## src/rtl/run_ctrl_pkg.sv

```systemverilog
// run_ctrl_pkg -- shared types and constants for the run controller.
//   ctrl_state_e : control states of the run/halt/step controller
//   PH_*         : bit indices into the one-hot sequencer phase vector
package run_ctrl_pkg;

  typedef enum logic [1:0] {
    CS_RUN       = 2'd0,
    CS_HALT_PEND = 2'd1,
    CS_HALTED    = 2'd2,
    CS_STEP      = 2'd3
  } ctrl_state_e;

  localparam int PH_FETCH  = 0;
  localparam int PH_DECODE = 1;
  localparam int PH_EXEC   = 2;
  localparam int PH_SLEEP  = 3;

endpackage

```

## src/rtl/run_ctrl_cnt.sv

```systemverilog
// run_ctrl_cnt -- retired-instruction counter with optional breakpoint compare.
//   clk, rst     : clock, async active-low reset
//   exec         : sequencer is in its execute phase this cycle
//   retired      : count of execute cycles, wraps modulo 2^CNT_W
//   bkpt_val     : breakpoint count, 0 disables    (RUN_CTRL_BKPT_EN only)
//   bkpt_match   : this execute would retire instruction number bkpt_val
//                  (RUN_CTRL_BKPT_EN only; combinational, not gated by exec)
module run_ctrl_cnt #(
  parameter int CNT_W = 16
) (
  input  logic             clk,
  input  logic             rst,
  input  logic             exec,
`ifdef RUN_CTRL_BKPT_EN
  input  logic [CNT_W-1:0] bkpt_val,
  output logic             bkpt_match,
`endif
  output logic [CNT_W-1:0] retired
);

  logic [CNT_W-1:0] retired_q, retired_d, retired_inc;

  assign retired_inc = retired_q + CNT_W'(1);

  always_comb begin
    retired_d = retired_q;
    if (exec) retired_d = retired_inc;
  end

  always_ff @(posedge clk or negedge rst) begin
    if (!rst) retired_q <= '0;
    else      retired_q <= retired_d;
  end

  assign retired = retired_q;

`ifdef RUN_CTRL_BKPT_EN
  // Compare against the post-increment value so the hit is known during the
  // execute cycle itself, early enough to drop run in that same cycle.
  assign bkpt_match = (bkpt_val != '0) && (retired_inc == bkpt_val);
`endif

endmodule

```

## src/rtl/run_ctrl.sv

```systemverilog
// run_ctrl -- run/halt/single-step controller for an instruction sequencer.
// Optional feature macro: RUN_CTRL_BKPT_EN (adds retired-count breakpoint).
//   clk, rst     : clock, async active-low reset
//   halt_req     : one-cycle halt request
//   resume_req   : one-cycle resume request
//   step_req     : one-cycle single-step request
//   state        : one-hot sequencer phase (fetch, decode, execute, sleep)
//   run          : combinational run enable back to the sequencer
//   halted       : registered, high while parked in HALTED
//   step_done    : registered one-cycle pulse when a step completes
//   retired      : count of execute cycles
//   bkpt_val     : breakpoint retired count, 0 disables (RUN_CTRL_BKPT_EN)
//   bkpt_hit     : registered pulse on first HALTED cycle after a breakpoint
module run_ctrl
  import run_ctrl_pkg::*;
#(
  parameter int CNT_W        = 16,
  parameter bit RESET_HALTED = 1'b0
) (
  input  logic             clk,
  input  logic             rst,
  input  logic             halt_req,
  input  logic             resume_req,
  input  logic             step_req,
  input  logic [3:0]       state,
`ifdef RUN_CTRL_BKPT_EN
  input  logic [CNT_W-1:0] bkpt_val,
  output logic             bkpt_hit,
`endif
  output logic             run,
  output logic             halted,
  output logic             step_done,
  output logic [CNT_W-1:0] retired
);

  localparam ctrl_state_e RST_STATE = RESET_HALTED ? CS_HALT_PEND : CS_RUN;

  ctrl_state_e ctrl_q, ctrl_d;
  logic        halted_q, halted_d;
  logic        step_done_q, step_done_d;
  logic        exec;
  logic        bkpt_match;
  logic        bkpt_fire;

  // Only the execute bit steers control; one-hotness is not checked.
  assign exec = state[PH_EXEC];

  logic unused_phase;
  assign unused_phase = ^{state[PH_FETCH], state[PH_DECODE], state[PH_SLEEP]};

  run_ctrl_cnt #(.CNT_W(CNT_W)) u_cnt (
    .clk        (clk),
    .rst        (rst),
    .exec       (exec),
`ifdef RUN_CTRL_BKPT_EN
    .bkpt_val   (bkpt_val),
    .bkpt_match (bkpt_match),
`endif
    .retired    (retired)
  );

`ifndef RUN_CTRL_BKPT_EN
  assign bkpt_match = 1'b0;
`endif

  assign bkpt_fire = (ctrl_q == CS_RUN) && exec && bkpt_match;

  // Dropping run during execute makes the sequencer fall into sleep at the
  // instruction boundary instead of fetching the next instruction.
  always_comb begin
    ctrl_d = ctrl_q;
    run    = 1'b0;
    unique case (ctrl_q)
      CS_RUN: begin
        run = !bkpt_fire;
        if (bkpt_fire)     ctrl_d = CS_HALTED;
        else if (halt_req) ctrl_d = CS_HALT_PEND;
      end
      CS_HALT_PEND: begin
        run = !exec;
        if (exec) ctrl_d = CS_HALTED;
      end
      CS_HALTED: begin
        // resume wins over a simultaneous step
        if (resume_req)    ctrl_d = CS_RUN;
        else if (step_req) ctrl_d = CS_STEP;
      end
      CS_STEP: begin
        run = !exec;
        if (exec) ctrl_d = CS_HALTED;
      end
      default: ctrl_d = CS_RUN;
    endcase
    halted_d    = (ctrl_d == CS_HALTED);
    step_done_d = (ctrl_q == CS_STEP) && exec;
  end

  always_ff @(posedge clk or negedge rst) begin
    if (!rst) begin
      ctrl_q      <= RST_STATE;
      halted_q    <= 1'b0;
      step_done_q <= 1'b0;
    end else begin
      ctrl_q      <= ctrl_d;
      halted_q    <= halted_d;
      step_done_q <= step_done_d;
    end
  end

  assign halted    = halted_q;
  assign step_done = step_done_q;

`ifdef RUN_CTRL_BKPT_EN
  logic bkpt_hit_q, bkpt_hit_d;

  assign bkpt_hit_d = bkpt_fire;

  always_ff @(posedge clk or negedge rst) begin
    if (!rst) bkpt_hit_q <= 1'b0;
    else      bkpt_hit_q <= bkpt_hit_d;
  end

  assign bkpt_hit = bkpt_hit_q;
`endif

endmodule

```

## config.mk

```make
export PLATFORM = ihp-sg13g2
export DESIGN_NAME = run_ctrl
export DESIGN_NICKNAME = d
export VERILOG_FILES = /design/src/rtl/run_ctrl_pkg.sv /design/src/rtl/run_ctrl_cnt.sv /design/src/rtl/run_ctrl.sv
export SDC_FILE = /design/constraint.sdc
export NUM_CORES = 1
export LEC_CHECK = 0
export BUFFER_PORTS_ARGS = -buffer_cell sg13g2_buf_2
export CAP_MARGIN = 40
export CELL_PAD_IN_SITES_DETAIL_PLACEMENT = 1
export CELL_PAD_IN_SITES_GLOBAL_PLACEMENT = 2
export CORE_UTILIZATION = 34
export DETAILED_ROUTE_END_ITERATION = 10
export PLACE_DENSITY = 0.89
export SLEW_MARGIN = 25
export SYNTH_ARGS = -nofsm -noshare
export SYNTH_HDL_FRONTEND = slang
export SYNTH_SLANG_ARGS = --single-unit
```

## constraint.sdc

```tcl
create_clock -name clk -period 1.1 [get_ports clk]
set_input_delay 0.165 -clock clk [delete_from_list [all_inputs] [get_ports clk]]
set_output_delay 0.165 -clock clk [all_outputs]
set_load 0.005 [all_outputs]
```

==> results of run 1 <==
## cell type report
type | count | area share
Clock buffer | 5 | 0.02465
Timing Repair Buffer | 33 | 0.1538
Sequential cell | 20 | 0.5335
Multi-Input combinational cell | 46 | 0.2791
Inverter | 3 | 0.008876
## registers in the layout (all words and copies together) (netlist names)
register,flops
step_done,1
ctrl_q,2
u_cnt.retired,16
halted,1
## placed cells by master (no fill, tap or decap), drive strengths merged
| cell | n |
|---|---|
| and3 | 1 |
| nand2 | 4 |
| and2 | 4 |
| nor4 | 1 |
| inv | 3 |
| nand3b | 1 |
| xor2 | 4 |
| or2 | 1 |
| nand4 | 3 |
| xnor2 | 12 |
| a21oi | 4 |
| nand3 | 7 |
| buf | 38 |
| nor3 | 1 |
| nor2 | 3 |
| dfrbpq | 20 |
## timing repair
action	4_1_cts	5_1_grt
hold buffers	0	0
endpoints found under the setup margin	0	3
gates resized for setup	0	1
## path summary, 6_finish.rpt
check	startpoint	end	slack (ns)	cells after the start
max	u_cnt.retired[1]$_DFFE_PN0P_	u_cnt.retired[9]$_DFFE_PN0P_	0.12	4
max in group asynchronous	rst	u_cnt.retired[7]$_DFFE_PN0P_	0.62	2
max reg2reg	u_cnt.retired[1]$_DFFE_PN0P_	u_cnt.retired[9]$_DFFE_PN0P_	0.12	4
min	resume_req	ctrl_q[1]$_DFF_PN0_	0.14	2
min reg2reg	u_cnt.retired[15]$_DFFE_PN0P_	u_cnt.retired[15]$_DFFE_PN0P_	0.29	1
min in group asynchronous	rst	u_cnt.retired[0]$_DFFE_PN0P_	0.19	1
## cell families (layout without fill, tap and decap cells)
kind of cell	after synthesis	after routing
XOR/XNOR	16	16
AND/OR/NAND/NOR	26	26
buffers and inverters	3	41
flip-flops	20	20
AO/OA/AOI/OAI	4	4
## per-layer routing
metal,wire length [µm],up-vias,share of wire,track usage
Metal3,1213,0,0.47,0.06160
Metal5,0,-,0,0
Metal4,0,0,0,0
Metal2,1362,273,0.53,0.09629
Metal1,-,324,-,-
## report_power, final
group          total [µW]  internal [µW]  switching, µW
registers            1310           1220           88.5
clock network         232           90.4            141
logic                 341            183            158
total                1880           1490            388
## per-stage QoR
stage,worst slack [ns],power [µW],cells
after floorplan,0.1386,1462,69
after global placement,0.06555,1655,102
after detailed placement,0.06370,1679,102
after CTS,0.06144,1906,107
after global routing,-0.01024,1989,107
final,0.1248,1883,107
==> results.yml, run 1 <==
status:
  outcome: "finished, final reports clean"
global_routing:
  grt_pass1_vias: 692
  antenna_found_initial: 0
  grt_use_total: 0.03832
  gr-total-overflow: 0
  grt_max_degree: 9
  grt_pass1_wl_um: 4327
synth:
  synth_common_cells: "20 x dfrbpq_1, 12 x xnor2_1, 7 x nand3_1"
  yosys_register_bits: 20
  synth-simple-area-share: 0.1623
  synthMuxAreaShare: 0
  mappedNetlistArea_um2: 1510
  synth_top_area_cell: "dfrbpq_1"
  synth_fp_nets: 78
  syn_inst: 69
  synth_comb_area_leader: "simple AND/OR/NAND/NOR gates"
  ys_warn_count: 1
  yosys.area.top_type_share: 0.6490
  ys_seq_area_frac: 0.6490
  synth_top_flop_cell: "dfrbpq_1"
  synth_xor_area_frac: 0.1538
  yosys-top-cells-area: "dfrbpq_1 65%, xnor2_1 12%, nand3_1 4.2%"
  synth.most_common_cell: "dfrbpq_1"
  synth.distinct_cells: 15
  synth_compound_area_frac: 0.02404
  syn-mean-instance-area_um2: 21.88
placement:
  dp_hpwl_um: 2092
  place_area_um2: 1793
  finalWeightedCongestion: 0.4928
  io_buffers: 24
cells_and_area:
  antenna_cells: 0
  area_growth_pct: 21.87
  drive_above_1_share: 0.2897
  multi_input_area_um2: 513.5
  nNetsFinal: 118
  seqCellArea_um2: 981.6
  nFillCells: 301
  final_area_um2: 1840
  final_util: 0.4322
floorplanning:
  core_um2: 4257
  die_h_um: 101.6
  rows: 17
  initial_core_util: 0.3546
  taps: 0
  die_x_um: 101.6
  ios: 28
  die_area_um2: 10330
detailed_routing:
  drc_errors: 0
  dr_total_vias: 597
  wl_um: 2576
  drt-wirelength-per-cell_um: 24.07
  drt_pass1_iterations: 3
  ant_nets: 0
  drt_iter0_drc: 15
  drt-vias-per-instance: 5.579
worst_hold_path:
  hold_path.class: "in -> reg"
cts:
  cts_tree: "done"
  htree_levels: 2
  clk_latency_ns: 0.18
  cts_root_buf: "buf_2"
  cts.clk_slew.worst_paths_ns: 0.06
  postCtsSetupBuffers: 0
  cts_buffer_depth: 2
  clock_sinks: 20
  cts_buffers: 5
critical_path:
  worstPathCellList: "nand4_1, nor2_1, nand4_1, xnor2_1"
  critical_path.most_common_cell: "nand4_1"
  worstPathMaxFanout: 4
  critPathCaptureType: "flip-flop"
  cp_slowest_cell: "nor2_1"
  critPathArrivalTime_ns: 1.05
  critPathBufInv: 0
  setup.worst_path.class: "reg -> reg"
  critPathTopFamily: "simple AND/OR/NAND/NOR gates"
  cp_data_required_time_ns: 1.17
  startpoint_type: "flip-flop"
  max_stage_delay_ns: 0.21
sta:
  drv_fanout: 0
  whs_ns: 0.1411
  skew_ns: 0.003228
  min_period_ns: 0.9752
  fin_crit_sh: 0.8866
  worstMarginPinSlew_ns: 0.2266
  relSlewSlack: 0.9096
  grt_setup_unrepaired: "yes"
  setup_viol: 0
  final_max_slew_viol_count: 0
  tns_ns: 0
  hold_viol_final: 0
  clock.fmax_ghz: 1.025
power:
  powerDensity_nw_per_um2: 1023
  p_leak_uw: 0.1491
  ir_drop_uv: 10500
job:
  max-cap-violations: 0
(Power assumes the default switching activity.)
==> run 2: changes to the inputs <==
--- a/config.mk
+++ b/config.mk
@@ -9,6 +9,7 @@
 export CAP_MARGIN = 40
 export CELL_PAD_IN_SITES_DETAIL_PLACEMENT = 1
 export CELL_PAD_IN_SITES_GLOBAL_PLACEMENT = 2
+export CORE_MARGIN = 25
 export CORE_UTILIZATION = 34
 export DETAILED_ROUTE_END_ITERATION = 10
 export PLACE_DENSITY = 0.89
==> results.yml, run 2 (synthesized netlist as in run 1, its figures left out) <==
cts:
  cts_tree: "done"
  cts_buffers: 5
  ctsHoldBuffers: 0
  htree_levels: 2
  cts_root_buf: "buf_2"
  cts.clk_slew.worst_paths_ns: 0.05
  clock_sinks: 20
  clk_latency_ns: 0.18
  ctsResizeCount: 0
  cts_buffer_depth: 2
  postCtsSetupBuffers: 0
cells_and_area:
  largest_reg_flops: 16
  area_growth_pct: 22.36
  antenna_cells: 0
  final_util: 0.4371
  layout_commonest_cell: "buf_2"
  drive_above_1_share: 0.2870
  nNetsFinal: 119
  fin_cells: 108
  final_cell_mix: "30 x buf_2, 20 x dfrbpq_1, 12 x xnor2_1, 9 x buf_1, 7 x nand3_1"
sta:
  clock.fmax_ghz: 0.9653
  grt_setup_unrepaired: "yes"
  drv_fanout: 0
  fin_crit_sh: 0.9418
  skew_ns: 0.002184
  relSlewSlack: 0.9079
  final_max_slew_viol_count: 0
  min_period_ns: 1.036
  worstMarginPinSlew_ns: 0.2310
  worst_slack_ns: 0.06405
  setup_viol: 0
  hold_viol_final: 0
  tns_ns: 0
power:
  comb_power_share: 0.168
  power.net_switching_uw: 376.6
  clockPowerShare: 0.122
  pwr-share-seq: 0.710
  p_leak_uw: 0.1461
  ir_drop_uv: 5787
  power.internal_uw: 1485
  powerDensity_nw_per_um2: 1008
  swShare: 0.2023
global_routing:
  grt_pass1_wl_um: 4190
  grt_max_degree: 9
  grt_pass1_vias: 647
  gr-total-overflow: 0
  antenna_found_initial: 0
  grt_use_total: 0.02827
detailed_routing:
  dr_total_vias: 575
  ant_nets: 0
  drt-vias-per-instance: 5.324
  drt_iter0_drc: 33
  drc_errors: 0
  drt-wirelength-per-cell_um: 25.05
  drt_pass1_iterations: 3
  wl_um: 2705
floorplanning:
  die_x_um: 116.6
  ios: 28
  die_area_um2: 13600
  rows: 17
  die_h_um: 116.6
  taps: 0
  initial_core_util: 0.3572
  core_um2: 4226
critical_path:
  worstPathMaxFanout: 4
  cp_data_required_time_ns: 1.16
  r2r_cells: 5
  critPathArrivalTime_ns: 1.10
  setup.worst_path.class: "reg -> reg"
  max_stage_delay_ns: 0.23
  startpoint_type: "flip-flop"
  r2r_start: "u_cnt.retired[1]$_DFFE_PN0P_"
  critical_path.most_common_cell: "nand4_1"
  r2r_end: "u_cnt.retired[9]$_DFFE_PN0P_"
  critPathCaptureType: "flip-flop"
  cp_slowest_cell: "dfrbpq_1"
  worstPathCellList: "nand4_1, buf_2, nor2_1, nand4_1, xnor2_1"
  rrSetupSlack_ns: 0.06
placement:
  finalWeightedCongestion: 0.4940
  pre_cts_ws_ns: 0.04071
  dp_hpwl_um: 2215
  dpl.cell_count: 100
  io_buffers: 24
worst_hold_path:
  worstHoldStart: "resume_req"
  hold_path.class: "in -> reg"
  min_path_cells: 2
  worstHoldEndpoint: "ctrl_q[1]$_DFF_PN0_"
status:
  outcome: "finished, final reports clean"
job:
  max-cap-violations: 0
run 2: area by class of cell:
cell class / instances / area (µm²)
fillers: 302 / 2379
flip-flops and latches: 20 / 979.8
clock buffers: 5 / 45.36
repair buffers: 34 / 292.1
inverters: 3 / 16.33
multi-input cells: 46 / 513.5
run 2: critical path: cells and delay by family, from the launching register on:
family,cells,cell delay (ns)
AND/OR/NAND/NOR,3,0.47
XOR/XNOR,1,0.12
flip-flops,1,0.23
buffers and inverters,1,0.12
run 2: metrics by stage:
step,hold slack (ns),cell area (µm²),total power (µW)
global placement,0.2713,1778,1645
CTS,0.1286,1823,1887
detailed placement,0.2744,1778,1663
finish,0.1394,1847,1862
global route,0.1190,1847,1960
floorplan,0.2382,1510,1462
run 2: worst max-delay path by stage:
stage                                  from  slack [ns]                             to  cells past startpoint
6_report       u_cnt.retired[1]$_DFFE_PN0P_        0.06   u_cnt.retired[9]$_DFFE_PN0P_                      5
4_1_cts        u_cnt.retired[1]$_DFFE_PN0P_        0.04  u_cnt.retired[15]$_DFFE_PN0P_                      4
3_3_place_gp                       state[2]        0.07   u_cnt.retired[9]$_DFFE_PN0P_                      5
2_1_floorplan  u_cnt.retired[0]$_DFFE_PN0P_        0.14   u_cnt.retired[9]$_DFFE_PN0P_                      4
3_5_place_dp                       state[2]        0.04  u_cnt.retired[15]$_DFFE_PN0P_                      5
5_1_grt        u_cnt.retired[6]$_DFFE_PN0P_       -0.01  u_cnt.retired[11]$_DFFE_PN0P_                      5
run 2: power by group through the flow:
stage / Combinational [µW] / Clock, µW / Sequential [µW]
CTS: 323 / 240 / 1320
detailed placement: 323 / 0 / 1340
floorplan: 132 / 0 / 1330
global route: 360 / 262 / 1340
global placement: 312 / 0 / 1330
finish: 314 / 227 / 1320
run 2: layer usage:
metal   up-vias  global-route usage  wire, µm
Metal1      328                   -         -
Metal2      247             0.06558      1417
Metal3        0             0.04921      1287
Metal4        0                   0         0
Metal5        -                   0         0
==> run 3: changes to the inputs <==
--- a/config.mk
+++ b/config.mk
@@ -10,9 +10,9 @@
 export CELL_PAD_IN_SITES_DETAIL_PLACEMENT = 1
 export CELL_PAD_IN_SITES_GLOBAL_PLACEMENT = 2
 export CORE_MARGIN = 25
-export CORE_UTILIZATION = 34
+export CORE_UTILIZATION = 36
 export DETAILED_ROUTE_END_ITERATION = 10
-export PLACE_DENSITY = 0.89
+export PLACE_DENSITY = 0.93
 export SLEW_MARGIN = 25
 export SYNTH_ARGS = -nofsm -noshare
 export SYNTH_HDL_FRONTEND = slang
==> constraint.sdc (replaced) <==
create_clock -name clk -period 1.3 [get_ports clk]
set_input_delay 0.195 -clock clk [delete_from_list [all_inputs] [get_ports clk]]
set_output_delay 0.195 -clock clk [all_outputs]
set_load 0.005 [all_outputs]
==> results.yml, run 3 (synthesized netlist as in run 1, its figures left out) <==
status:
  outcome: "finished, final reports clean"
cells_and_area:
  area_growth_pct: 18.39
  final_area_um2: 1787
  largest_reg_flops: 16
  nFillCells: 260
  fin_cells: 100
  drive_above_1_share: 0.3000
  final_cell_mix: "29 x buf_2, 20 x dfrbpq_1, 12 x xnor2_1, 7 x nand3_1"
  antenna_cells: 0
  nNetsFinal: 111
  layout_commonest_cell: "buf_2"
placement:
  pre_cts_ws_ns: 0.1381
  dp_hpwl_um: 2139
  io_buffers: 24
  dpl.cell_count: 95
  place_area_um2: 1742
  finalWeightedCongestion: 0.4843
cts:
  cts_tree: "done"
  cts_buffer_depth: 2
  cts.clk_slew.worst_paths_ns: 0.06
  ctsHoldBuffers: 0
  postCtsSetupBuffers: 0
  htree_levels: 2
  ctsResizeCount: 0
  cts_root_buf: "buf_2"
  clock_sinks: 20
  cts_buffers: 5
  clk_latency_ns: 0.19
floorplanning:
  die_area_um2: 13170
  rows: 16
  ios: 28
  initial_core_util: 0.3910
  die_h_um: 114.8
  taps: 0
  die_x_um: 114.8
  core_um2: 3861
critical_path:
  startpoint_type: "flip-flop"
  setup.worst_path.class: "reg -> reg"
  worstPathMaxFanout: 5
  critical_path.most_common_cell: "nand4_1"
  critPathCaptureType: "flip-flop"
  critPathArrivalTime_ns: 1.18
  max_stage_delay_ns: 0.24
  cp_data_required_time_ns: 1.37
  rrSetupSlack_ns: 0.20
  cp_slowest_cell: "dfrbpq_1"
  worstPathCellList: "nand4_1, nor2_1, nand4_1, xnor2_1"
global_routing:
  grt_pass1_vias: 646
  gr-total-overflow: 0
  grt_use_total: 0.03140
  grt_pass1_wl_um: 4176
  use_metal4: 0
  antenna_found_initial: 0
  grt_max_degree: 9
  busiest_layer: "Metal2"
  use_metal3: 0.05140
  grtUsagemetal2: 0.07718
sta:
  skew_ns: 0.004571
  tns_ns: 0
  drv_fanout: 0
  setup_viol: 0
  clock.fmax_ghz: 0.9052
  worstMarginPinSlew_ns: 0.2246
  relSlewSlack: 0.9104
  min_period_ns: 1.105
  worst_slack_ns: 0.1952
  fin_crit_sh: 0.8498
  final_max_slew_viol_count: 0
  grt_setup_unrepaired: "no"
  hold_viol_final: 0
power:
  powerDensity_nw_per_um2: 880.5
  ir_drop_uv: 5661
  p_leak_uw: 0.1305
detailed_routing:
  drt_pass1_iterations: 3
  drt-wirelength-per-cell_um: 26.62
  drt_iter0_drc: 28
  dr_total_vias: 559
  drc_errors: 0
  drt-vias-per-instance: 5.590
  wl_um: 2662
  ant_nets: 0
job:
  max-cap-violations: 0
worst_hold_path:
  hold_path.class: "in -> reg"
==> run 3: cell types whose count changed in the layout (fill, tap and decap cells not counted), sizes merged <==
cell and delta:
buf -8
==> run 3: report_power, final <==
group	internal [µW]	switching (µW)	total, µW
Sequential	1030	97.4	1130
Combinational	138	108	246
Clock	76.3	121	197
Total	1250	326	1570
==> run 3: worst max-delay path: cells and delay by family, from the launching register on <==
| kind | cells | cell delay (ns) |
|---|---|---|
| flops | 1 | 0.24 |
| simple gates | 3 | 0.63 |
| xor+xnor | 1 | 0.11 |
==> run 3: final cells by class <==
class / count / area, µm² / share of cell area
Sequential cell: 20 / 979.8 / 0.5482
Timing Repair Buffer: 26 / 232.2 / 0.1299
Multi-Input combinational cell: 46 / 513.5 / 0.2873
Clock buffer: 5 / 45.36 / 0.02538
Inverter: 3 / 16.33 / 0.009137
==> run 3: layer usage <==
layer	wire length [µm]	part of all wire	up-vias
Metal5	0	0	-
Metal4	9	0.0034	0
Metal3	1242	0.47	2
Metal2	1410	0.53	246
Metal1	-	-	311
==> run 3: worst paths after layout <==
path | start | endpoint | cells past startpoint
max | u_cnt.retired[0]$_DFFE_PN0P_ | u_cnt.retired[9]$_DFFE_PN0P_ | 4
min in group asynchronous | rst | u_cnt.retired[0]$_DFFE_PN0P_ | 1
min | resume_req | ctrl_q[1]$_DFF_PN0_ | 2
min reg2reg | u_cnt.retired[15]$_DFFE_PN0P_ | u_cnt.retired[15]$_DFFE_PN0P_ | 1
max reg2reg | u_cnt.retired[0]$_DFFE_PN0P_ | u_cnt.retired[9]$_DFFE_PN0P_ | 4
max in group asynchronous | rst | u_cnt.retired[14]$_DFFE_PN0P_ | 2
==> run 3: per-stage QoR <==
stage	utilization	total power, µW	hold slack [ns]
after global placement	0.4511	1384	0.2712
final	0.4629	1574	0.1540
after CTS	0.4629	1593	0.1399
after detailed placement	0.4511	1399	0.2736
after global routing	0.4629	1661	0.1289
after floorplan	-	1237	0.2679
